Note: the PDK is modified. The flow below ran on ASAP7 with modified .lib files, in which the cells' delays, pin capacitances and power were randomly rescaled. The results are therefore not those of the original ASAP7. The other PDK files (.lef, .gds, wire RC) are unchanged.

[config.mk]
export PLATFORM = asap7
export DESIGN_NAME = one2eight_demux
export DESIGN_NICKNAME = d
export VERILOG_FILES = /design/src/rtl/one2eight_demux.sv
export SDC_FILE = /design/constraint.sdc
export NUM_CORES = 1
export LEC_CHECK = 0
export BC_NLDM_LIB_FILES = /design/modified/asap7sc7p5t_AO_RVT_FF_nldm_211120.lib /design/modified/asap7sc7p5t_INVBUF_RVT_FF_nldm_220122.lib /design/modified/asap7sc7p5t_OA_RVT_FF_nldm_211120.lib /design/modified/asap7sc7p5t_SIMPLE_RVT_FF_nldm_211120.lib /design/modified/asap7sc7p5t_SEQ_RVT_FF_nldm_220123.lib
export BUFFER_PORTS_ARGS = -buffer_cell BUFx2_ASAP7_75t_R
export CORE_ASPECT_RATIO = 0.8
export CORE_UTILIZATION = 50
export CORNER = BC
export CTS_BUF_LIST = BUFx4_ASAP7_75t_R BUFx8_ASAP7_75t_R
export DETAILED_ROUTE_END_ITERATION = 8
export PLACE_DENSITY = 0.85
export REMOVE_ABC_BUFFERS = 1
export SKIP_LAST_GASP = 1
export SYNTH_ARGS = -nofsm -noshare
export SYNTH_HDL_FRONTEND = slang
export SYNTH_SLANG_ARGS = --single-unit
[constraint.sdc]
# times in ps, capacitances in fF
create_clock -name clk -period 160 [get_ports clk]
set_input_delay 8 -clock clk [delete_from_list [all_inputs] [get_ports clk]]
set_output_delay 8 -clock clk [all_outputs]
set_load 1 [all_outputs]
[src/rtl/one2eight_demux.sv]
`default_nettype none
// ============================================================================
// Module   : one2eight_demux
// Brief    : Routes a serial bit to one of eight registered outputs and
//            assembles each complete set of eight writes into a byte.
// Revision : 1.0
// ============================================================================
module one2eight_demux (
    input  logic       clk,
    input  logic       rst,
    input  logic       din,
    input  logic       sel1,
    input  logic       sel2,
    input  logic       sel3,
    input  logic       in_valid,
    input  logic       auto_mode,
    input  logic       clr_ovr,
    output logic       o0,
    output logic       o1,
    output logic       o2,
    output logic       o3,
    output logic       o4,
    output logic       o5,
    output logic       o6,
    output logic       o7,
    output logic [7:0] out_byte,
    output logic       frame_valid,
    output logic       overrun,
    output logic [7:0] frame_cnt
);

    localparam logic [7:0] c_FULL_MASK = 8'hFF;

    logic [7:0] o_q, o_d;
    logic [7:0] out_byte_q, out_byte_d;
    logic       frame_valid_q, frame_valid_d;
    logic       overrun_q, overrun_d;
    logic [7:0] frame_cnt_q, frame_cnt_d;
    logic [2:0] addr_cnt_q, addr_cnt_d;
    logic [7:0] mask_q, mask_d;
    logic       auto_q;
    logic       primed_q;

    logic       w_mode_chg;
    logic       w_wr;
    logic       w_dup;
    logic       w_complete;
    logic [2:0] w_addr;
    logic [7:0] w_addr_oh;
    logic [7:0] w_mask_upd;

    // The registered mode copy is meaningless on the first edge after reset,
    // so a mode change is only recognised once a non-reset edge has passed.
    always_comb begin
        w_mode_chg = primed_q && (auto_mode != auto_q);
        w_addr     = auto_mode ? addr_cnt_q : {sel3, sel2, sel1};
        w_addr_oh  = 8'd1 << w_addr;
        w_wr       = in_valid && !w_mode_chg;
        w_dup      = w_wr && ((mask_q & w_addr_oh) != 8'd0);
        w_mask_upd = mask_q | w_addr_oh;
        w_complete = w_wr && !w_dup && (w_mask_upd == c_FULL_MASK);
    end

    always_comb begin
        o_d           = o_q;
        out_byte_d    = out_byte_q;
        frame_valid_d = 1'b0;
        overrun_d     = overrun_q;
        frame_cnt_d   = frame_cnt_q;
        addr_cnt_d    = addr_cnt_q;
        mask_d        = mask_q;

        if (w_wr) begin
            o_d = (o_q & ~w_addr_oh) | ({8{din}} & w_addr_oh);
            if (auto_mode) begin
                addr_cnt_d = addr_cnt_q + 3'd1;
            end
        end

        if (w_mode_chg) begin
            mask_d     = 8'd0;
            addr_cnt_d = 3'd0;
        end else if (w_complete) begin
            out_byte_d    = o_d;
            frame_valid_d = 1'b1;
            frame_cnt_d   = frame_cnt_q + 8'd1;
            mask_d        = 8'd0;
        end else if (w_wr && !w_dup) begin
            mask_d = w_mask_upd;
        end

        // A new overrun event beats a simultaneous clear.
        if (w_dup) begin
            overrun_d = 1'b1;
        end else if (clr_ovr) begin
            overrun_d = 1'b0;
        end
    end

    always_ff @(posedge clk) begin
        if (rst) begin
            o_q           <= 8'd0;
            out_byte_q    <= 8'd0;
            frame_valid_q <= 1'b0;
            overrun_q     <= 1'b0;
            frame_cnt_q   <= 8'd0;
            addr_cnt_q    <= 3'd0;
            mask_q        <= 8'd0;
            auto_q        <= 1'b0;
            primed_q      <= 1'b0;
        end else begin
            o_q           <= o_d;
            out_byte_q    <= out_byte_d;
            frame_valid_q <= frame_valid_d;
            overrun_q     <= overrun_d;
            frame_cnt_q   <= frame_cnt_d;
            addr_cnt_q    <= addr_cnt_d;
            mask_q        <= mask_d;
            auto_q        <= auto_mode;
            primed_q      <= 1'b1;
        end
    end

    assign o0          = o_q[0];
    assign o1          = o_q[1];
    assign o2          = o_q[2];
    assign o3          = o_q[3];
    assign o4          = o_q[4];
    assign o5          = o_q[5];
    assign o6          = o_q[6];
    assign o7          = o_q[7];
    assign out_byte    = out_byte_q;
    assign frame_valid = frame_valid_q;
    assign overrun     = overrun_q;
    assign frame_cnt   = frame_cnt_q;

endmodule
`default_nettype wire
[asap7_excerpts/config.mk]
# Some lines of asap7/config.mk
# A value set with ?= is a default, which the design's own settings replace.
export DONT_USE_CELLS          = *x1p*_ASAP7* *xp*_ASAP7*
export DONT_USE_CELLS          += SDF* ICG*
export IO_PLACER_H             ?= M4
export IO_PLACER_V             ?= M5
export PLACE_DENSITY ?= 0.60
export MIN_ROUTING_LAYER       ?= M2
export MIN_CLK_ROUTING_LAYER   ?= M4
export MAX_ROUTING_LAYER       ?= M7
[asap7_excerpts/tech.lef]
# Some lines of asap7/lef/asap7_tech_1x_201209.lef
LAYER M1
  TYPE ROUTING ;
  DIRECTION VERTICAL ;
  PITCH 0.036 ;
  WIDTH 0.018 ;
END M1
LAYER M2
  TYPE ROUTING ;
  DIRECTION HORIZONTAL ;
  WIDTH 0.018 ;
  PITCH 0.045 0.036 ;
END M2
LAYER M3
  TYPE ROUTING ;
  DIRECTION VERTICAL ;
  PITCH 0.036 ;
  WIDTH 0.018 ;
END M3
LAYER M4
  TYPE ROUTING ;
  DIRECTION HORIZONTAL ;
  PITCH 0.048 ;
  WIDTH 0.024 ;
END M4
LAYER M5
  TYPE ROUTING ;
  DIRECTION VERTICAL ;
  PITCH 0.048 ;
  WIDTH 0.024 ;
END M5
LAYER M6
  TYPE ROUTING ;
  DIRECTION HORIZONTAL ;
  PITCH 0.064 ;
  WIDTH 0.032 ;
END M6
LAYER M7
  TYPE ROUTING ;
  DIRECTION VERTICAL ;
  PITCH 0.064 ;
  WIDTH 0.032 ;
  TYPE ROUTING ;
  DIRECTION VERTICAL ;
END M7
# Some lines of asap7/lef/asap7sc7p5t_28_R_1x_220121a.lef
SITE asap7sc7p5t
  CLASS CORE ;
  SIZE 0.054 BY 0.270 ;
END asap7sc7p5t
[asap7_excerpts/setRC.tcl]
# Some lines of asap7/setRC.tcl
# kohm/um and fF/um, for estimates until the routed wires are extracted.
set_layer_rc -layer M2 -resistance 4.62311E-02 -capacitance 1.84542E-01
set_layer_rc -layer M3 -resistance 3.63251E-02 -capacitance 1.53955E-01
set_layer_rc -layer M4 -resistance 2.03083E-02 -capacitance 1.89434E-01
set_layer_rc -layer M5 -resistance 1.93005E-02 -capacitance 1.71593E-01
set_layer_rc -layer M6 -resistance 1.18619E-02 -capacitance 1.76146E-01
set_layer_rc -layer M7 -resistance 1.25311E-02 -capacitance 1.47030E-01
set_wire_rc -signal -resistance 3.23151E-02 -capacitance 1.73323E-01
set_wire_rc -clock -resistance 5.13971E-02 -capacitance 1.44549E-01
[asap7_excerpts/modified/cells.lib]
/* modified .lib: these are not the original PDK's values */
/* An excerpt, not the whole library; the values are the modified ones that the flow read. Cells:
   for some kinds of gate, the type with the most instances after synthesis of the first run. It
   also covers part of the worst setup path after layout of the first run. Delay tables are given
   for some arcs of that path, cut to the rows and columns near its slews and loads. Where several
   tables fit an arc's edges, the slowest sets its delay; tables that set no delay on this path are
   left out. The other tables are samples, cut to their first index points. All files have the units
   and conditions of the first. Everything else is left out. */
/* /design/modified/asap7sc7p5t_AO_RVT_FF_nldm_211120.lib (modified) */
library (asap7sc7p5t_AO_RVT_FF_nldm_211120) {
  delay_model : table_lookup;
  capacitive_load_unit (1,ff);
  leakage_power_unit : "1pW";
  time_unit : "1ps";
  voltage_unit : "1V";
  nom_voltage : 0.77;
  lu_table_template (delay_template_7x7_x1) {
    variable_1 : input_net_transition;
    variable_2 : total_output_net_capacitance;
  }
  cell (AO21x2_ASAP7_75t_R) {
    area : 0.10206;
    leakage_power () {
      value : 102.594;
    }
    pin (Y) {
      direction : output;
      function : "(A1 * A2) + (B)";
      timing () {
        related_pin : "B";
        timing_sense : positive_unate;
        timing_type : combinational;
        when : "(!A1 * A2)";
        cell_fall (delay_template_7x7_x1) {
          index_1 ("5, 10, 20");
          index_2 ("1.44, 2.88, 5.76");
          values ( \
            "13.8157, 15.7031, 18.8413", \
            "14.6722, 16.5662, 19.7018", \
            "16.3817, 18.2626, 21.3913" \
          );
        }
      }
    }
    pin (A1) {
      direction : input;
      capacitance : 0.718777;
      rise_capacitance : 0.718777;
      fall_capacitance : 0.710972;
    }
    pin (A2) {
      direction : input;
      capacitance : 0.737247;
      rise_capacitance : 0.737159;
      fall_capacitance : 0.737247;
    }
    pin (B) {
      direction : input;
      capacitance : 0.737541;
      rise_capacitance : 0.729195;
      fall_capacitance : 0.737541;
    }
  }
}
/* /design/modified/asap7sc7p5t_INVBUF_RVT_FF_nldm_220122.lib (modified) */
library (asap7sc7p5t_INVBUF_RVT_FF_nldm_211120) {
  lu_table_template (delay_template_7x7_x1) {
    variable_1 : input_net_transition;
    variable_2 : total_output_net_capacitance;
  }
  cell (BUFx2_ASAP7_75t_R) {
    area : 0.0729;
    leakage_power () {
      value : 45.2289;
    }
    pin (Y) {
      direction : output;
      function : "A";
    }
    pin (A) {
      direction : input;
      capacitance : 0.536649;
      rise_capacitance : 0.536649;
      fall_capacitance : 0.536337;
    }
  }
  cell (BUFx6f_ASAP7_75t_R) {
    area : 0.1458;
    pin (Y) {
      direction : output;
      function : "A";
      timing () {
        related_pin : "A";
        timing_sense : positive_unate;
        timing_type : combinational;
        cell_fall (delay_template_7x7_x1) {
          index_1 ("10, 20, 40");
          index_2 ("2.88, 5.76");
          values ( \
            "10.6921, 11.9873", \
            "13.1525, 14.4678", \
            "16.6838, 18.072" \
          );
        }
      }
    }
    pin (A) {
      direction : input;
      capacitance : 1.23984;
      rise_capacitance : 1.23984;
      fall_capacitance : 1.23655;
    }
  }
  cell (INVx1_ASAP7_75t_R) {
    area : 0.04374;
    leakage_power () {
      value : 19.5697;
    }
    pin (Y) {
      direction : output;
      function : "!A";
      timing () {
        related_pin : "A";
        timing_sense : negative_unate;
        timing_type : combinational;
        cell_rise (delay_template_7x7_x1) {
          index_1 ("10, 20");
          index_2 ("1.44, 2.88, 5.76");
          values ( \
            "4.82483, 6.92351, 11.1033", \
            "6.35503, 8.84087, 13.0228" \
          );
        }
      }
    }
    pin (A) {
      direction : input;
      capacitance : 0.587996;
      rise_capacitance : 0.587963;
      fall_capacitance : 0.587996;
    }
  }
}
/* /design/modified/asap7sc7p5t_OA_RVT_FF_nldm_211120.lib (modified) */
library (asap7sc7p5t_OA_RVT_FF_nldm_211120) {
  lu_table_template (delay_template_7x7_x1) {
    variable_1 : input_net_transition;
    variable_2 : total_output_net_capacitance;
  }
  power_lut_template (power_template_7x7_x1) {
    variable_1 : input_transition_time;
    variable_2 : total_output_net_capacitance;
  }
  cell (OA211x2_ASAP7_75t_R) {
    area : 0.11664;
    leakage_power () {
      value : 58.2311;
    }
    pin (Y) {
      direction : output;
      function : "(A1 * B * C) + (A2 * B * C)";
      timing () {
        related_pin : "A1";
        timing_sense : positive_unate;
        timing_type : combinational;
        cell_fall (delay_template_7x7_x1) {
          index_1 ("5, 10");
          index_2 ("1.44, 2.88");
          values ( \
            "17.8754, 20.1027", \
            "18.7056, 20.9438" \
          );
        }
      }
      internal_power () {
        related_pin : "C";
        when : "(!A1 * A2 * B)";
        rise_power (power_template_7x7_x1) {
          index_1 ("5, 10, 20");
          index_2 ("1.44, 2.88, 5.76");
          values ( \
            "0.314432, 0.322652, 0.335304", \
            "0.311516, 0.319458, 0.332219", \
            "0.307897, 0.314607, 0.31852" \
          );
        }
      }
    }
    pin (A1) {
      direction : input;
      capacitance : 0.443756;
      rise_capacitance : 0.440044;
      fall_capacitance : 0.443756;
    }
    pin (A2) {
      direction : input;
      capacitance : 0.467744;
      rise_capacitance : 0.467455;
      fall_capacitance : 0.467744;
    }
    pin (B) {
      direction : input;
      capacitance : 0.358354;
      rise_capacitance : 0.358354;
      fall_capacitance : 0.352839;
    }
    pin (C) {
      direction : input;
      capacitance : 0.366754;
      rise_capacitance : 0.366754;
      fall_capacitance : 0.360096;
    }
  }
}
/* /design/modified/asap7sc7p5t_SIMPLE_RVT_FF_nldm_211120.lib (modified) */
library (asap7sc7p5t_SIMPLE_RVT_FF_nldm_250407) {
  lu_table_template (delay_template_7x7) {
    variable_1 : input_net_transition;
    variable_2 : total_output_net_capacitance;
  }
  power_lut_template (power_template_7x7) {
    variable_1 : input_transition_time;
    variable_2 : total_output_net_capacitance;
  }
  cell (AND3x1_ASAP7_75t_R) {
    area : 0.08748;
    cell_leakage_power : 36.7549;
    leakage_power () {
      value : 36.7549;
    }
    pin (Y) {
      direction : output;
      function : "(A * B * C)";
      timing () {
        related_pin : "A";
        timing_sense : positive_unate;
        timing_type : combinational;
        cell_rise (delay_template_7x7) {
          index_1 ("5, 10, 20");
          index_2 ("0.72, 1.44, 2.88");
          values ( \
            "12.8275, 14.9123, 18.4722", \
            "13.8502, 15.9234, 19.4778", \
            "15.8773, 17.9614, 21.527" \
          );
        }
      }
    }
    pin (A) {
      direction : input;
      capacitance : 0.56839;
      rise_capacitance : 0.567607;
      fall_capacitance : 0.56839;
    }
    pin (B) {
      direction : input;
      capacitance : 0.532829;
      rise_capacitance : 0.532829;
      fall_capacitance : 0.52311;
    }
    pin (C) {
      direction : input;
      capacitance : 0.561513;
      rise_capacitance : 0.561513;
      fall_capacitance : 0.551126;
    }
  }
  cell (NAND2x1_ASAP7_75t_R) {
    area : 0.08748;
    cell_leakage_power : 64.9903;
    leakage_power () {
      value : 64.9903;
    }
    pin (Y) {
      direction : output;
      function : "(!A) + (!B)";
      timing () {
        related_pin : "A";
        timing_sense : negative_unate;
        timing_type : combinational;
        cell_fall (delay_template_7x7) {
          index_1 ("10, 20, 40");
          index_2 ("2.88, 5.76, 11.52");
          values ( \
            "9.82608, 14.9653, 25.1757", \
            "11.3932, 16.7318, 26.976", \
            "13.6244, 19.7186, 30.4821" \
          );
        }
      }
    }
    pin (A) {
      direction : input;
      capacitance : 0.992662;
      rise_capacitance : 0.992662;
      fall_capacitance : 0.961685;
    }
    pin (B) {
      direction : input;
      capacitance : 0.994106;
      rise_capacitance : 0.992625;
      fall_capacitance : 0.994106;
    }
  }
  cell (NOR3x1_ASAP7_75t_R) {
    area : 0.16038;
    cell_leakage_power : 39.2742;
    leakage_power () {
      value : 39.2742;
    }
    pin (Y) {
      direction : output;
      function : "(!A * !B * !C)";
      timing () {
        related_pin : "A";
        timing_sense : negative_unate;
        timing_type : combinational;
        cell_rise (delay_template_7x7) {
          index_1 ("5, 10");
          index_2 ("0.72, 1.44, 2.88");
          values ( \
            "4.19142, 5.48101, 7.96019", \
            "5.04269, 6.34956, 8.83571" \
          );
        }
      }
    }
    pin (A) {
      direction : input;
      capacitance : 1.2343;
      rise_capacitance : 1.2343;
      fall_capacitance : 1.23025;
    }
    pin (B) {
      direction : input;
      capacitance : 1.20098;
      rise_capacitance : 1.15861;
      fall_capacitance : 1.20098;
    }
    pin (C) {
      direction : input;
      capacitance : 1.16719;
      rise_capacitance : 1.12021;
      fall_capacitance : 1.16719;
    }
  }
  cell (OR3x1_ASAP7_75t_R) {
    area : 0.08748;
    cell_leakage_power : 38.5876;
    leakage_power () {
      value : 38.5876;
    }
    pin (Y) {
      direction : output;
      function : "(A) + (B) + (C)";
      timing () {
        related_pin : "B";
        timing_sense : positive_unate;
        timing_type : combinational;
        cell_rise (delay_template_7x7) {
          index_1 ("5, 10, 20");
          index_2 ("1.44, 2.88");
          values ( \
            "11.0402, 14.4827", \
            "12.3361, 15.7791", \
            "14.2639, 17.7381" \
          );
        }
      }
      internal_power () {
        related_pin : "C";
        rise_power (power_template_7x7) {
          index_1 ("5, 10, 20");
          index_2 ("0.72, 1.44, 2.88");
          values ( \
            "0.363344, 0.375234, 0.384994", \
            "0.354299, 0.363754, 0.374952", \
            "0.345814, 0.354269, 0.364689" \
          );
        }
      }
    }
    pin (A) {
      direction : input;
      capacitance : 0.640621;
      rise_capacitance : 0.640621;
      fall_capacitance : 0.639418;
    }
    pin (B) {
      direction : input;
      capacitance : 0.600923;
      rise_capacitance : 0.589431;
      fall_capacitance : 0.600923;
    }
    pin (C) {
      direction : input;
      capacitance : 0.633343;
      rise_capacitance : 0.6205;
      fall_capacitance : 0.633343;
    }
  }
  cell (XNOR2x2_ASAP7_75t_R) {
    area : 0.16038;
    cell_leakage_power : 66.377;
    leakage_power () {
      value : 66.377;
    }
    pin (Y) {
      direction : output;
      function : "(A * B) + (!A * !B)";
      timing () {
        related_pin : "A";
        timing_sense : non_unate;
        timing_type : combinational;
        cell_rise (delay_template_7x7) {
          index_1 ("5, 10");
          index_2 ("1.44, 2.88, 5.76");
          values ( \
            "15.3441, 17.022, 20.0344", \
            "16.1991, 17.881, 20.8903" \
          );
        }
      }
    }
    pin (A) {
      direction : input;
      capacitance : 1.00648;
      rise_capacitance : 1.00052;
      fall_capacitance : 1.00648;
    }
    pin (B) {
      direction : input;
      capacitance : 0.943336;
      rise_capacitance : 0.943336;
      fall_capacitance : 0.853942;
    }
  }
}
/* /design/modified/asap7sc7p5t_SEQ_RVT_FF_nldm_220123.lib (modified) */
library (asap7sc7p5t_SEQ_RVT_FF_nldm_220123) {
  lu_table_template (delay_template_7x7) {
    variable_1 : input_net_transition;
    variable_2 : total_output_net_capacitance;
  }
  power_lut_template (passive_power_template_7x1) {
    variable_1 : input_transition_time;
  }
  cell (DFFHQNx1_ASAP7_75t_R) {
    area : 0.2916;
    leakage_power () {
      value : 122.065;
    }
    pin (QN) {
      direction : output;
      function : "IQN";
      timing () {
        related_pin : "CLK";
        timing_sense : non_unate;
        timing_type : rising_edge;
        cell_fall (delay_template_7x7) {
          index_1 ("5, 10, 20");
          index_2 ("1.44, 2.88");
          values ( \
            "20.7576, 24.108", \
            "21.6439, 24.9951", \
            "23.2192, 26.5668" \
          );
        }
      }
    }
    pin (CLK) {
      direction : input;
      capacitance : 0.490689;
      rise_capacitance : 0.486402;
      fall_capacitance : 0.490689;
      internal_power () {
        when : "(!D * !QN)";
        fall_power (passive_power_template_7x1) {
          index_1 ("5, 10, 20");
          values ( \
            "0.912422, 0.905057, 0.898503" \
          );
        }
      }
    }
    pin (D) {
      direction : input;
      capacitance : 0.584069;
      rise_capacitance : 0.584069;
      fall_capacitance : 0.582101;
    }
    ff (IQN,IQNN) {
      clocked_on : "CLK";
      next_state : "!D";
    }
  }
}
Results with the modified .lib:
Cells and area after synthesis of the first run, for the excerpt's cell types
- instances and area (cell type ; number ; total area (um2)):
    INVx1 ; 43 ; 1.881
    DFFHQNx1 ; 39 ; 11.372
    OR3x1 ; 24 ; 2.100
    AND3x1 ; 21 ; 1.837
    OA211x2 ; 18 ; 2.100
    BUFx2 ; 14 ; 1.021
    NAND2x1 ; 13 ; 1.137
    AO21x2 ; 8 ; 0.816
    NOR3x1 ; 3 ; 0.481
    XNOR2x2 ; 2 ; 0.321
    BUFx6f ; 2 ; 0.292
    other types (23) ; 88 ; 10.323
    total ; 275 ; 33.680

Worst setup path after layout of the first run, arc by arc
Extracted parasitics: loads include the wires, and delays are computed at the effective capacitance, not at the whole load.
- kind: register to register
- launch clock arrival: 32.8 ps
- arc by arc (cell type ; timing arc ; edge in and out ; input wire delay (ps) ; input transition (ps) ; load capacitance (fF) ; cell delay (ps) ; arrival at the output (ps)):
    DFFHQNx1 ; CLK -> QN ; rise -> fall ; 0.0 ; 14.0 ; 2.78 ; 25.3 ; 58.0
    INVx1 ; A -> Y ; fall -> rise ; 0.3 ; 14.3 ; 1.50 ; 5.5 ; 63.8
    OR3x1 ; B -> Y ; rise -> rise ; 0.2 ; 7.1 ; 2.81 ; 14.6 ; 78.6
    NAND2x1 ; A -> Y ; rise -> fall ; 0.4 ; 17.4 ; 3.16 ; 11.3 ; 90.3
    AO33x2 ; A1 -> Y ; fall -> fall ; 0.4 ; 16.9 ; 0.84 ; 22.2 ; 113.0
    OR5x1 ; C -> Y ; fall -> fall ; 0.1 ; 7.3 ; 4.89 ; 38.8 ; 151.8
    BUFx6f ; A -> Y ; fall -> fall ; 0.4 ; 30.3 ; 5.36 ; 15.7 ; 167.9
    OA211x2 ; A1 -> Y ; fall -> fall ; 1.1 ; 8.2 ; 0.89 ; 17.5 ; 186.5
    AO21x2 ; B -> Y ; fall -> fall ; 0.1 ; 8.1 ; 0.67 ; 13.3 ; 199.9
- arrival time: 199.9 ps
- data required time: 190.8 ps
- slack: -9.2 ps

Results with the modified .lib:
==> results_tabular.tex, run 1 <==
\begin{tabular}{lr}
\hline
Metric & Value \\
\hline
\multicolumn{2}{l}{\textbf{STA}} \\
\quad Max-slew violation count & 0 \\
\quad Clock tree skew after final layout & roughly 3 ps \\
\quad Final period demand of the worst path & approximately 170 ps \\
\quad Least setup slack across all paths after layout & -9.15 ps \\
\quad Max Fclk & 5910 MHz \\
\quad Final number of hold-violating endpoints & 0 \\
\quad Minimum hold slack & 4.99 ps \\
\quad Max-slew headroom & 82.6\% \\
\quad Fin Setup TNS & -92.9 ps \\
\quad Measured slew at the worst slew-check pin & around 56 ps \\
\quad RSZ-0062 raised after global routing & yes \\
\quad Total of endpoints with negative setup slack in the final report & 17 \\
\quad Fraction of the cycle the final worst path needs & 106\% \\
\multicolumn{2}{l}{\textbf{Worst setup path}} \\
\quad Peak fanout along the critical path & 8 \\
\quad Register-to-register setup slack & -9 ps \\
\quad Total buffers and inverters traversed by the critical path & 2 \\
\quad Cells along the critical path & INVx1, OR3x1, NAND2x1, AO33x2, OR5x1, BUFx6f, OA211x2, AO21x2 \\
\quad Slowest cell on the critical path & OR5x1\_ASAP7\_75t\_R \\
\quad Worst Setup End Kind & register \\
\quad Kind of cell with the highest combined delay on the critical path & simple AND/OR/NAND/NOR gates \\
\quad Crit path launch type & register \\
\quad Req. time, crit path & 191 ps \\
\quad WP data arrival & around 200 ps \\
\quad R2r worst-path depth & 8 \\
\quad Delay contributed by the slowest stage of the critical path & $\sim$39 ps \\
\quad Crit Path Class & reg2reg \\
\quad Start of the worst register-to-register path & addr\_cnt\_q[1] \\
\quad Reg2reg end & out\_byte[6] \\
\quad Critical path depth in cells & 8 \\
\quad CP Capture Point & out\_byte[6] \\
\quad Launching instance or port of the critical path & addr\_cnt\_q[1] \\
\multicolumn{2}{l}{\textbf{Synth}} \\
\quad Top-area cell type share of the netlist area & 33.8\% \\
\quad Async SR Flop Fraction & 0\% \\
\quad Average size of a mapped cell & 0.122 µm² \\
\quad Seq cells post-synth & 39 \\
\quad Top area cells in the synthesized netlist & DFFHQNx1\_ASAP7\_75t\_R (34\%), OA211x2\_ASAP7\_75t\_R (6.2\%), OR3x1\_ASAP7\_75t\_R (6.2\%) \\
\quad Leading cell type by number of instances after synthesis & INVx1\_ASAP7\_75t\_R \\
\quad Cell area after technology mapping & 33.7 µm² \\
\quad Yosys Warn Count & 1 \\
\quad Post-synthesis cell type with the largest combined area & DFFHQNx1\_ASAP7\_75t\_R \\
\quad Gate count after technology mapping & 275 \\
\quad Unique cell type count in the Yosys netlist & 34 \\
\quad Leading post-synthesis cells by instance count & INVx1\_ASAP7\_75t\_R (43), DFFHQNx1\_ASAP7\_75t\_R (39), OR3x1\_ASAP7\_75t\_R (24), AND3x1\_ASAP7\_75t\_R (21), OA211x2\_ASAP7\_75t\_R (18) \\
\quad Seq/Total Area, Yosys & approximately a third \\
\quad Flip-flop cell with the highest count after synthesis & DFFHQNx1\_ASAP7\_75t\_R \\
\multicolumn{2}{l}{\textbf{Worst hold path}} \\
\quad Startpoint of the tightest hold check path & rst \\
\quad Min-delay worst type & in2reg \\
\multicolumn{2}{l}{\textbf{Clock network}} \\
\quad Worst-case clock buffer depth & 2 \\
\quad CTS tree & done \\
\quad Clock Latency Late Sink & 34 ps \\
\quad Inserted Clock Buffers & 5 \\
\quad Clock input transition at the sequential cells of the worst setup and hold paths & 16 ps \\
\quad Buffer type at the clock tree root & BUFx4\_ASAP7\_75t\_R \\
\quad CTS sink cnt & 39 \\
\quad Max H-tree Level & 2 \\
\multicolumn{2}{l}{\textbf{Power and ir drop}} \\
\quad Leakage component of the power & approximately 20 nW \\
\quad Pwr dens & about 20000 nW/µm² \\
\quad Final Total Pwr & 0.848 mW \\
\quad Maximum vdd drop & between 5 and 6 mV \\
\multicolumn{2}{l}{\textbf{Detailed routing}} \\
\quad DRC violation total after the first TritonRoute iteration & 66 \\
\quad Post-detailed-route DRC marker count & 0 \\
\quad Aggregate routed wire length & roughly 750 µm \\
\quad Drt wl/cell & around 1.8 µm \\
\quad First-pass iteration count of the detailed router & 4 \\
\quad Via/cell ratio & between 6 and 7 \\
\quad Vias after detailed routing & between 2000 and 3000 \\
\quad Remaining number of nets flagged by the antenna check after routing & 0 \\
\multicolumn{2}{l}{\textbf{Run status}} \\
\quad Result of the run & finished with violations \\
\quad Violations in the final reports & setup timing \\
\multicolumn{2}{l}{\textbf{Global route}} \\
\quad Via count of the first global-routing pass & 2698 \\
\quad Global-route wire length before repair & 1220 µm \\
\quad Sum of overflow across all layers after global routing & 0 \\
\quad Global-route total usage across every layer & 8.98\% \\
\quad Maximum number of pins on one net before global-route repair & 25 \\
\multicolumn{2}{l}{\textbf{Floorplanning}} \\
\quad \# IOs & 35 \\
\quad Floorplan Core Area & 64.1 µm² \\
\quad Die Outline Area & 104 µm² \\
\quad Floorplan die height & about 9.3 µm \\
\quad Die boundary width & 11.2 µm \\
\quad Row count & 26 \\
\quad Initial cell density of the core & between 50\% and 60\% \\
\multicolumn{2}{l}{\textbf{Place}} \\
\quad Port Buffers & 34 \\
\quad Placer congestion estimate & around 0.56 \\
\quad Post-DP HPWL & 573 µm \\
\multicolumn{2}{l}{\textbf{Layout}} \\
\quad FILL cells & between 300 and 400 \\
\quad N\_diodes & 0 \\
\quad Net total in the final layout & 366 \\
\quad Synth-to-Final Area Change & 28.1\% \\
\quad Final core utilization & 67.3\% \\
\quad Share of post-route cells with drive strength above 1 & 47.2\% \\
\multicolumn{2}{l}{\textbf{Job}} \\
\quad Count of max-cap constraint violations & 0 \\
\hline
\end{tabular}
kinds of logic after synthesis:
| logic type | share of synthesized area (%) |
|---|---|
| buf+inv | 10.7 |
| compound gates | 24.7 |
| simple gates | 29.4 |
| xor+xnor | 1.47 |
| flops | 33.8 |
sequential cells by signal, summed over array words and instances, names as in the netlist:
signal,flops
primed_q,1
out_byte,8
addr_cnt_q,3
o_q,8
mask_q,8
overrun,1
frame_valid,1
frame_cnt,8
auto_q,1
metrics by stage:
stage                     cell area (µm²)  cells  worst slack [ps]
after floorplan                      32.0    255             -10.1
after global placement               41.0    391             -9.59
after detailed placement             41.0    391             -12.4
after CTS                            42.7    408             -7.62
after global routing                 43.1    410             -12.5
final                                43.1    410             -9.15
cell usage in the layout, fill, tap and decap left out, types with 11 or more instances in the layout:
master / instances
BUFx3_ASAP7_75t_R: 45
INVx1_ASAP7_75t_R: 42
DFFHQNx1_ASAP7_75t_R: 39
BUFx2_ASAP7_75t_R: 39
OR3x1_ASAP7_75t_R: 24
AND3x1_ASAP7_75t_R: 20
OA211x2_ASAP7_75t_R: 18
AND2x2_ASAP7_75t_R: 14
NAND2x1_ASAP7_75t_R: 13
OAI21x1_ASAP7_75t_R: 11
BUFx6f_ASAP7_75t_R: 11
worst min path at each step:
stage | slack, ps | endpoint | depth (start not counted)
6_report | 5 | frame_cnt[7] | 4
5_1_grt | 7 | frame_cnt[7] | 4
4_1_cts | 5 | frame_cnt[7] | 4
3_5_place_dp | 22 | frame_cnt[2] | 2
3_3_place_gp | 21 | frame_cnt[2] | 2
2_1_floorplan | 6 | frame_cnt[2] | 1
final cells by class:
cell class / count / area (µm²) / area share, %
clock buffers: 6 / 0.612 / 1.42
clock inverters: 2 / 0.175 / 0.406
inverters: 44 / 1.95 / 4.53
multi-input cells: 172 / 19.1 / 44.3
flip-flops and latches: 39 / 11.4 / 26.4
well taps: 52 / 1.52 / 3.51
repair buffers: 95 / 8.38 / 19.4
worst reg2reg max path, stage delays in order (launching register included):
cell and delay, ps:
DFFHQNx1_ASAP7_75t_R 25, INVx1_ASAP7_75t_R 6, OR3x1_ASAP7_75t_R 15, NAND2x1_ASAP7_75t_R 12
AO33x2_ASAP7_75t_R 23, OR5x1_ASAP7_75t_R 39, BUFx6f_ASAP7_75t_R 16, OA211x2_ASAP7_75t_R 19
AO21x2_ASAP7_75t_R 13
where the power goes:
group	leakage [nW]	internal [mW]	total, mW	switching [mW]
clock	0.316	0.103	0.230	0.126
sequential	5.19	0.469	0.474	0.00460
combinational	14.5	0.0797	0.145	0.0650
metal layers:
metal | routed length (µm) | vias up | global-route usage (%)
M7 | 0 | - | 0
M6 | 0 | 0 | 0
M5 | 11 | 0 | 1.57
M4 | 99 | 23 | 3.47
M3 | 367 | 192 | 18.4
M2 | 270 | 1454 | 19.9
M1 | - | 1122 | -
repair_timing:
action                                  in CTS  in global routing
endpoints found under the setup margin      17                 24
hold buffers                                 5                  0
hold endpoints to repair                     6                  0
gates resized for setup                      4                  4
cloned                                       0                  0
pin swaps                                   11                 25
setup buffers                                4                  4
No activity file was read; power rests on OpenSTA's default activity.
==> inputs of run 2 (changes only) <==
--- a/config.mk
+++ b/config.mk
@@ -13,7 +13,6 @@
 export CTS_BUF_LIST = BUFx4_ASAP7_75t_R BUFx8_ASAP7_75t_R
 export DETAILED_ROUTE_END_ITERATION = 8
 export PLACE_DENSITY = 0.85
-export REMOVE_ABC_BUFFERS = 1
 export SKIP_LAST_GASP = 1
 export SYNTH_ARGS = -nofsm -noshare
 export SYNTH_HDL_FRONTEND = slang
Results with the modified .lib:
==> results_tabular.tex, run 2 (synthesized netlist as in run 1, its figures left out) <==
\begin{tabular}{lr}
\hline
Metric & Value \\
\hline
\multicolumn{2}{l}{\textbf{Run status}} \\
\quad Result of the run & finished with violations \\
\quad Violations in the final reports & setup timing \\
\multicolumn{2}{l}{\textbf{Synth}} \\
\quad Number of nets in the synthesized netlist & 284 \\
\multicolumn{2}{l}{\textbf{STA}} \\
\quad Final period demand of the worst path & around 170 ps \\
\quad Max-slew headroom & roughly four fifths \\
\quad Total of endpoints with negative setup slack in the final report & 13 \\
\quad Final number of hold-violating endpoints & 0 \\
\quad Fin Setup TNS & -74.1 ps \\
\quad Least setup slack across all paths after layout & -8.70 ps \\
\quad Max Fclk & 5930 MHz \\
\quad Clock tree skew after final layout & about 2.4 ps \\
\quad Measured slew at the worst slew-check pin & a little under 60 ps \\
\quad RSZ-0062 raised after global routing & yes \\
\quad Max-slew violation count & 0 \\
\quad Fraction of the cycle the final worst path needs & 105\% \\
\multicolumn{2}{l}{\textbf{Clock network}} \\
\quad Clock Latency Late Sink & between 30 and 40 ps \\
\quad Buffer type at the clock tree root & BUFx4\_ASAP7\_75t\_R \\
\quad CTS sink cnt & 39 \\
\quad Inserted Clock Buffers & 5 \\
\quad Max H-tree Level & 2 \\
\quad Worst-case clock buffer depth & 2 \\
\quad CTS tree & done \\
\quad Clock input transition at the sequential cells of the worst setup and hold paths & roughly 15 ps \\
\multicolumn{2}{l}{\textbf{Global route}} \\
\quad Sum of overflow across all layers after global routing & 0 \\
\quad Global-route total usage across every layer & 8.62\% \\
\quad Maximum number of pins on one net before global-route repair & 25 \\
\quad Global-route wire length before repair & $\sim$1200 µm \\
\quad Via count of the first global-routing pass & 2524 \\
\multicolumn{2}{l}{\textbf{Worst setup path}} \\
\quad Launching instance or port of the critical path & addr\_cnt\_q[2] \\
\quad R2r worst-path depth & 8 \\
\quad Peak fanout along the critical path & 8 \\
\quad Req. time, crit path & $\sim$190 ps \\
\quad Start of the worst register-to-register path & addr\_cnt\_q[2] \\
\quad Worst Setup End Kind & register \\
\quad Register-to-register setup slack & -9 ps \\
\quad Crit Path Class & reg2reg \\
\quad Crit path launch type & register \\
\quad WP data arrival & 200 ps \\
\quad Reg2reg end & out\_byte[4] \\
\multicolumn{2}{l}{\textbf{Floorplanning}} \\
\quad Die boundary width & about 11 µm \\
\quad Floorplan Core Area & 64.1 µm² \\
\quad \# IOs & 35 \\
\quad Floorplan die height & about 9.3 µm \\
\quad Initial cell density of the core & 52.6\% \\
\quad Die Outline Area & 104 µm² \\
\quad Row count & 26 \\
\multicolumn{2}{l}{\textbf{Worst hold path}} \\
\quad Min-delay worst type & in2reg \\
\quad End point of the most critical hold path & auto\_q \\
\quad Number of cells on the worst hold path & 3 \\
\quad Startpoint of the tightest hold check path & auto\_mode \\
\multicolumn{2}{l}{\textbf{Layout}} \\
\quad Net total in the final layout & 356 \\
\quad Cell area after layout & around 42 µm² \\
\quad Most common cell after layout, fill and taps aside & INVx1\_ASAP7\_75t\_R \\
\quad N\_diodes & 0 \\
\quad Synth-to-Final Area Change & 25.5\% \\
\quad Share of post-route cells with drive strength above 1 & 47.4\% \\
\quad Commonest cells after routing, fill and taps aside & INVx1\_ASAP7\_75t\_R (42), BUFx2\_ASAP7\_75t\_R (40), DFFHQNx1\_ASAP7\_75t\_R (39) \\
\multicolumn{2}{l}{\textbf{Detailed routing}} \\
\quad DRC violation total after the first TritonRoute iteration & 94 \\
\quad Post-detailed-route DRC marker count & 0 \\
\quad Aggregate routed wire length & 725 µm \\
\quad Remaining number of nets flagged by the antenna check after routing & 0 \\
\quad Drt wl/cell & 1.81 µm \\
\quad First-pass iteration count of the detailed router & 2 \\
\quad Via/cell ratio & 6.97 \\
\quad Vias after detailed routing & 2787 \\
\multicolumn{2}{l}{\textbf{Place}} \\
\quad Area of placed instances & 39.7 µm² \\
\quad Post-DP HPWL & 556 µm \\
\quad Worst slack at placement & -12.2 ps \\
\quad Port Buffers & 34 \\
\quad Placer congestion estimate & $\sim$0.55 \\
\multicolumn{2}{l}{\textbf{Job}} \\
\quad Count of max-cap constraint violations & 0 \\
\multicolumn{2}{l}{\textbf{Power and ir drop}} \\
\quad Maximum vdd drop & 5.60 mV \\
\quad Final Total Pwr & 0.842 mW \\
\quad Pwr dens & 19900 nW/µm² \\
\quad Leakage component of the power & 19.3 nW \\
\hline
\end{tabular}
[run 2: cell types whose count changed in the layout (fill, tap and decap cells not counted), moves of 3 or more]
cell                previous run  this run
AND4x1_ASAP7_75t_R             8         5
BUFx6f_ASAP7_75t_R            11         8
AND4x2_ASAP7_75t_R             0         3
BUFx3_ASAP7_75t_R             45        37
[run 2: per-layer routing]
metal / wire length [µm] / global-route usage, % / vias up
M7: 0 / 0 / -
M6: 0 / 0 / 0
M5: 9 / 1.25 / 0
M4: 97 / 2.92 / 19
M3: 340 / 16.7 / 195
M2: 277 / 20.9 / 1471
M1: - / - / 1102
[run 2: worst max path at each step]
stage | end | slack [ps] | depth (start not counted)
final | out_byte[4] | -9 | 8
after global routing | out_byte[4] | -12 | 9
after CTS | out_byte[3] | -6 | 9
after detailed placement | out_byte[6] | -12 | 10
after global placement | out_byte[0] | -11 | 9
after floorplan | mask_q[1] | -2 | 9
[run 2: what timing repair did]
item / 4_1_cts / 5_1_grt
endpoints found under the hold margin: 7 / 0
resized for setup: 5 / 4
endpoints found under the setup margin: 18 / 23
setup buffers: 8 / 2
pin swaps: 9 / 17
hold buffers: 6 / 0
[run 2: layout make-up]
class / instances / area [µm²]
Tap cell: 52 / 1.52
Timing Repair Buffer: 85 / 7.32
Inverter: 44 / 1.95
Clock buffer: 6 / 0.612
Fill cell: 315 / 21.8
Multi-Input combinational cell: 172 / 19.3
Sequential cell: 39 / 11.4
Clock inverter: 2 / 0.175
[run 2: where the power goes]
part	switching, mW	internal (mW)	total (mW)
Combinational	0.0645	0.0750	0.140
Sequential	0.00460	0.469	0.474
Clock	0.126	0.103	0.229
[run 2: metrics by stage]
stage | utilization [%] | hold WS, ps | std cells
2_1_floorplan | - | 14.8 | 275
4_1_cts | 65.4 | 4.53 | 398
5_1_grt | 66.0 | 6.35 | 400
6_report | 66.0 | 5.02 | 400
3_5_place_dp | 61.9 | 21.8 | 376
3_3_place_gp | 61.9 | 21.4 | 376
[run 2: critical path, cell delays in order (launching register included)]
cell and delay [ps]:
DFFHQNx1_ASAP7_75t_R 27, INVx1_ASAP7_75t_R 4, OR3x1_ASAP7_75t_R 23, NAND2x1_ASAP7_75t_R 16, AOI221x1_ASAP7_75t_R 13, OR5x1_ASAP7_75t_R 33, BUFx3_ASAP7_75t_R 16, OA211x2_ASAP7_75t_R 19
AO21x2_ASAP7_75t_R 13
==> inputs of run 3 (changes only) <==
--- a/config.mk
+++ b/config.mk
@@ -11,8 +11,9 @@
 export CORE_UTILIZATION = 50
 export CORNER = BC
 export CTS_BUF_LIST = BUFx4_ASAP7_75t_R BUFx8_ASAP7_75t_R
+export CTS_CLUSTER_DIAMETER = 10
 export DETAILED_ROUTE_END_ITERATION = 8
-export PLACE_DENSITY = 0.85
+export PLACE_DENSITY = 0.82
 export SKIP_LAST_GASP = 1
 export SYNTH_ARGS = -nofsm -noshare
 export SYNTH_HDL_FRONTEND = slang
==> constraint.sdc (replaced) <==
# times in ps, capacitances in fF
create_clock -name clk -period 180 [get_ports clk]
set_input_delay 9 -clock clk [delete_from_list [all_inputs] [get_ports clk]]
set_output_delay 9 -clock clk [all_outputs]
set_load 1 [all_outputs]
Results with the modified .lib:
==> results_tabular.tex, run 3 (synthesized netlist as in run 1, its figures left out) <==
\begin{tabular}{lr}
\hline
Metric & Value \\
\hline
\multicolumn{2}{l}{\textbf{Run status}} \\
\quad Result of the run & complete, no violations \\
\multicolumn{2}{l}{\textbf{STA}} \\
\quad Measured slew at the worst slew-check pin & 56.7 ps \\
\quad Final period demand of the worst path & 174 ps \\
\quad Final number of hold-violating endpoints & 0 \\
\quad Least setup slack across all paths after layout & around 5.9 ps \\
\quad Max-slew headroom & 82.3\% \\
\quad Max-slew violation count & 0 \\
\quad Fraction of the cycle the final worst path needs & 96.7\% \\
\quad Total of endpoints with negative setup slack in the final report & 0 \\
\quad Max Fclk & 5750 MHz \\
\quad Clock tree skew after final layout & between 2 and 2.5 ps \\
\quad RSZ-0062 raised after global routing & no \\
\quad Fin Setup TNS & 0 ps \\
\multicolumn{2}{l}{\textbf{Layout}} \\
\quad Net total in the final layout & 319 \\
\quad N\_diodes & 0 \\
\quad Share of post-route cells with drive strength above 1 & a little under two fifths \\
\quad Synth-to-Final Area Change & 13.6\% \\
\quad Post-route insts no fill & 363 \\
\quad Most common cell after layout, fill and taps aside & INVx1\_ASAP7\_75t\_R \\
\quad Commonest cells after routing, fill and taps aside & INVx1\_ASAP7\_75t\_R (43), DFFHQNx1\_ASAP7\_75t\_R (39), BUFx2\_ASAP7\_75t\_R (37) \\
\quad Cell area after layout & 38.3 µm² \\
\multicolumn{2}{l}{\textbf{Worst setup path}} \\
\quad Slowest cell on the critical path & DFFHQNx1\_ASAP7\_75t\_R \\
\quad R2r worst-path depth & 8 \\
\quad Cells along the critical path & INVx1, OR3x1, NAND2x1, AOI221x1, OR3x1, BUFx3, OA211x2, AO21x2 \\
\quad Crit path launch type & register \\
\quad Worst Setup End Kind & register \\
\quad Req. time, crit path & 210 ps \\
\quad Register-to-register setup slack & 6 ps \\
\quad CP Capture Point & out\_byte[3] \\
\quad Start of the worst register-to-register path & addr\_cnt\_q[1] \\
\quad Delay contributed by the slowest stage of the critical path & 29 ps \\
\quad Launching instance or port of the critical path & addr\_cnt\_q[1] \\
\quad Reg2reg end & out\_byte[3] \\
\quad WP data arrival & a little over 200 ps \\
\quad Peak fanout along the critical path & 8 \\
\quad Crit Path Class & reg2reg \\
\quad Most frequent cell on the critical path & OR3x1\_ASAP7\_75t\_R \\
\multicolumn{2}{l}{\textbf{Clock network}} \\
\quad Clock input transition at the sequential cells of the worst setup and hold paths & 15 ps \\
\quad Number of buffers added for setup after CTS & 0 \\
\quad Clock Latency Late Sink & approximately 33 ps \\
\quad Post-CTS sizing & 0 \\
\quad Max H-tree Level & 2 \\
\quad Worst-case clock buffer depth & 2 \\
\quad Inserted Clock Buffers & 5 \\
\quad Buffer type at the clock tree root & BUFx4\_ASAP7\_75t\_R \\
\quad CTS tree & done \\
\quad CTS sink cnt & 39 \\
\quad Cts-stage hold buffer count & 3 \\
\multicolumn{2}{l}{\textbf{Floorplanning}} \\
\quad Floorplan die height & approximately 9.3 µm \\
\quad Floorplan Core Area & about 64 µm² \\
\quad \# IOs & 35 \\
\quad Row count & 26 \\
\quad Die boundary width & 11.2 µm \\
\quad Die Outline Area & 104 µm² \\
\quad Initial cell density of the core & a little over half \\
\multicolumn{2}{l}{\textbf{Job}} \\
\quad Count of max-cap constraint violations & 0 \\
\multicolumn{2}{l}{\textbf{Place}} \\
\quad Worst slack at placement & around 6 ps \\
\quad Area of placed instances & 37.2 µm² \\
\quad Port Buffers & 34 \\
\quad Total placed cells including tap cells & 352 \\
\quad Post-DP HPWL & 505 µm \\
\quad Placer congestion estimate & around 0.53 \\
\multicolumn{2}{l}{\textbf{Power and ir drop}} \\
\quad Maximum vdd drop & 5.18 mV \\
\quad Leakage component of the power & 16.5 nW \\
\quad Pwr dens & 19200 nW/µm² \\
\multicolumn{2}{l}{\textbf{Global route}} \\
\quad Global-route wire length before repair & 1070 µm \\
\quad Maximum number of pins on one net before global-route repair & 25 \\
\quad Via count of the first global-routing pass & 2343 \\
\quad Sum of overflow across all layers after global routing & 0 \\
\quad Global-route total usage across every layer & 7.75\% \\
\multicolumn{2}{l}{\textbf{Detailed routing}} \\
\quad Remaining number of nets flagged by the antenna check after routing & 0 \\
\quad First-pass iteration count of the detailed router & 3 \\
\quad Via/cell ratio & roughly 7.1 \\
\quad Post-detailed-route DRC marker count & 0 \\
\quad Drt wl/cell & 1.78 µm \\
\quad Aggregate routed wire length & 646 µm \\
\quad Vias after detailed routing & approximately 2600 \\
\quad DRC violation total after the first TritonRoute iteration & 40 \\
\multicolumn{2}{l}{\textbf{Worst hold path}} \\
\quad Min-delay worst type & in2reg \\
\multicolumn{2}{l}{\textbf{Synth}} \\
\quad Number of nets in the synthesized netlist & 284 \\
\hline
\end{tabular}
run 3: routing by layer:
layer,up-vias,routed length [µm],global-route usage [%]
M7,-,0,0
M6,0,0,0
M5,0,13,1.57
M4,21,88,2.65
M3,193,282,14.2
M2,1322,261,19.4
M1,1029,-,-
run 3: final cells by class:
type                    instances  area [µm²]
inverters                      44        1.94
fillers                       324        25.8
clock inverters                 2       0.160
multi-input cells             172        18.7
repair buffers                 48        3.89
flip-flops and latches         39        11.4
clock buffers                   6       0.685
well taps                      52        1.52
run 3: through the flow:
stage	power (mW)	utilization, %	hold WS [ps]
floorplan	0.516	-	15.8
global placement	0.534	58.1	22.4
detailed placement	0.535	58.1	22.6
CTS	0.737	59.7	0.640
global route	0.750	59.7	0.378
finish	0.736	59.7	0.642
run 3: power breakdown:
part | internal (mW) | leakage, nW | switching (mW)
Clock | 0.104 | 0.346 | 0.110
Combinational | 0.0503 | 10.9 | 0.0510
Sequential | 0.417 | 5.19 | 0.00429
Total | 0.571 | 16.5 | 0.165
run 3: worst min path at each step:
stage | depth (start not counted) | endpoint | startpoint
after floorplan | 2 | overrun | clr_ovr
after global placement | 2 | frame_cnt[2] | rst
after detailed placement | 2 | frame_cnt[2] | rst
after CTS | 4 | overrun | clr_ovr
after global routing | 2 | o_q[2] | din
final | 2 | o_q[2] | din
run 3: worst max-delay path, delay by kind of cell (launching register included):
family,cells,cell delay [ps]
AO/OA/AOI/OAI,3,50
flip-flops,1,29
buffers and inverters,2,22
AND/OR/NAND/NOR,3,68
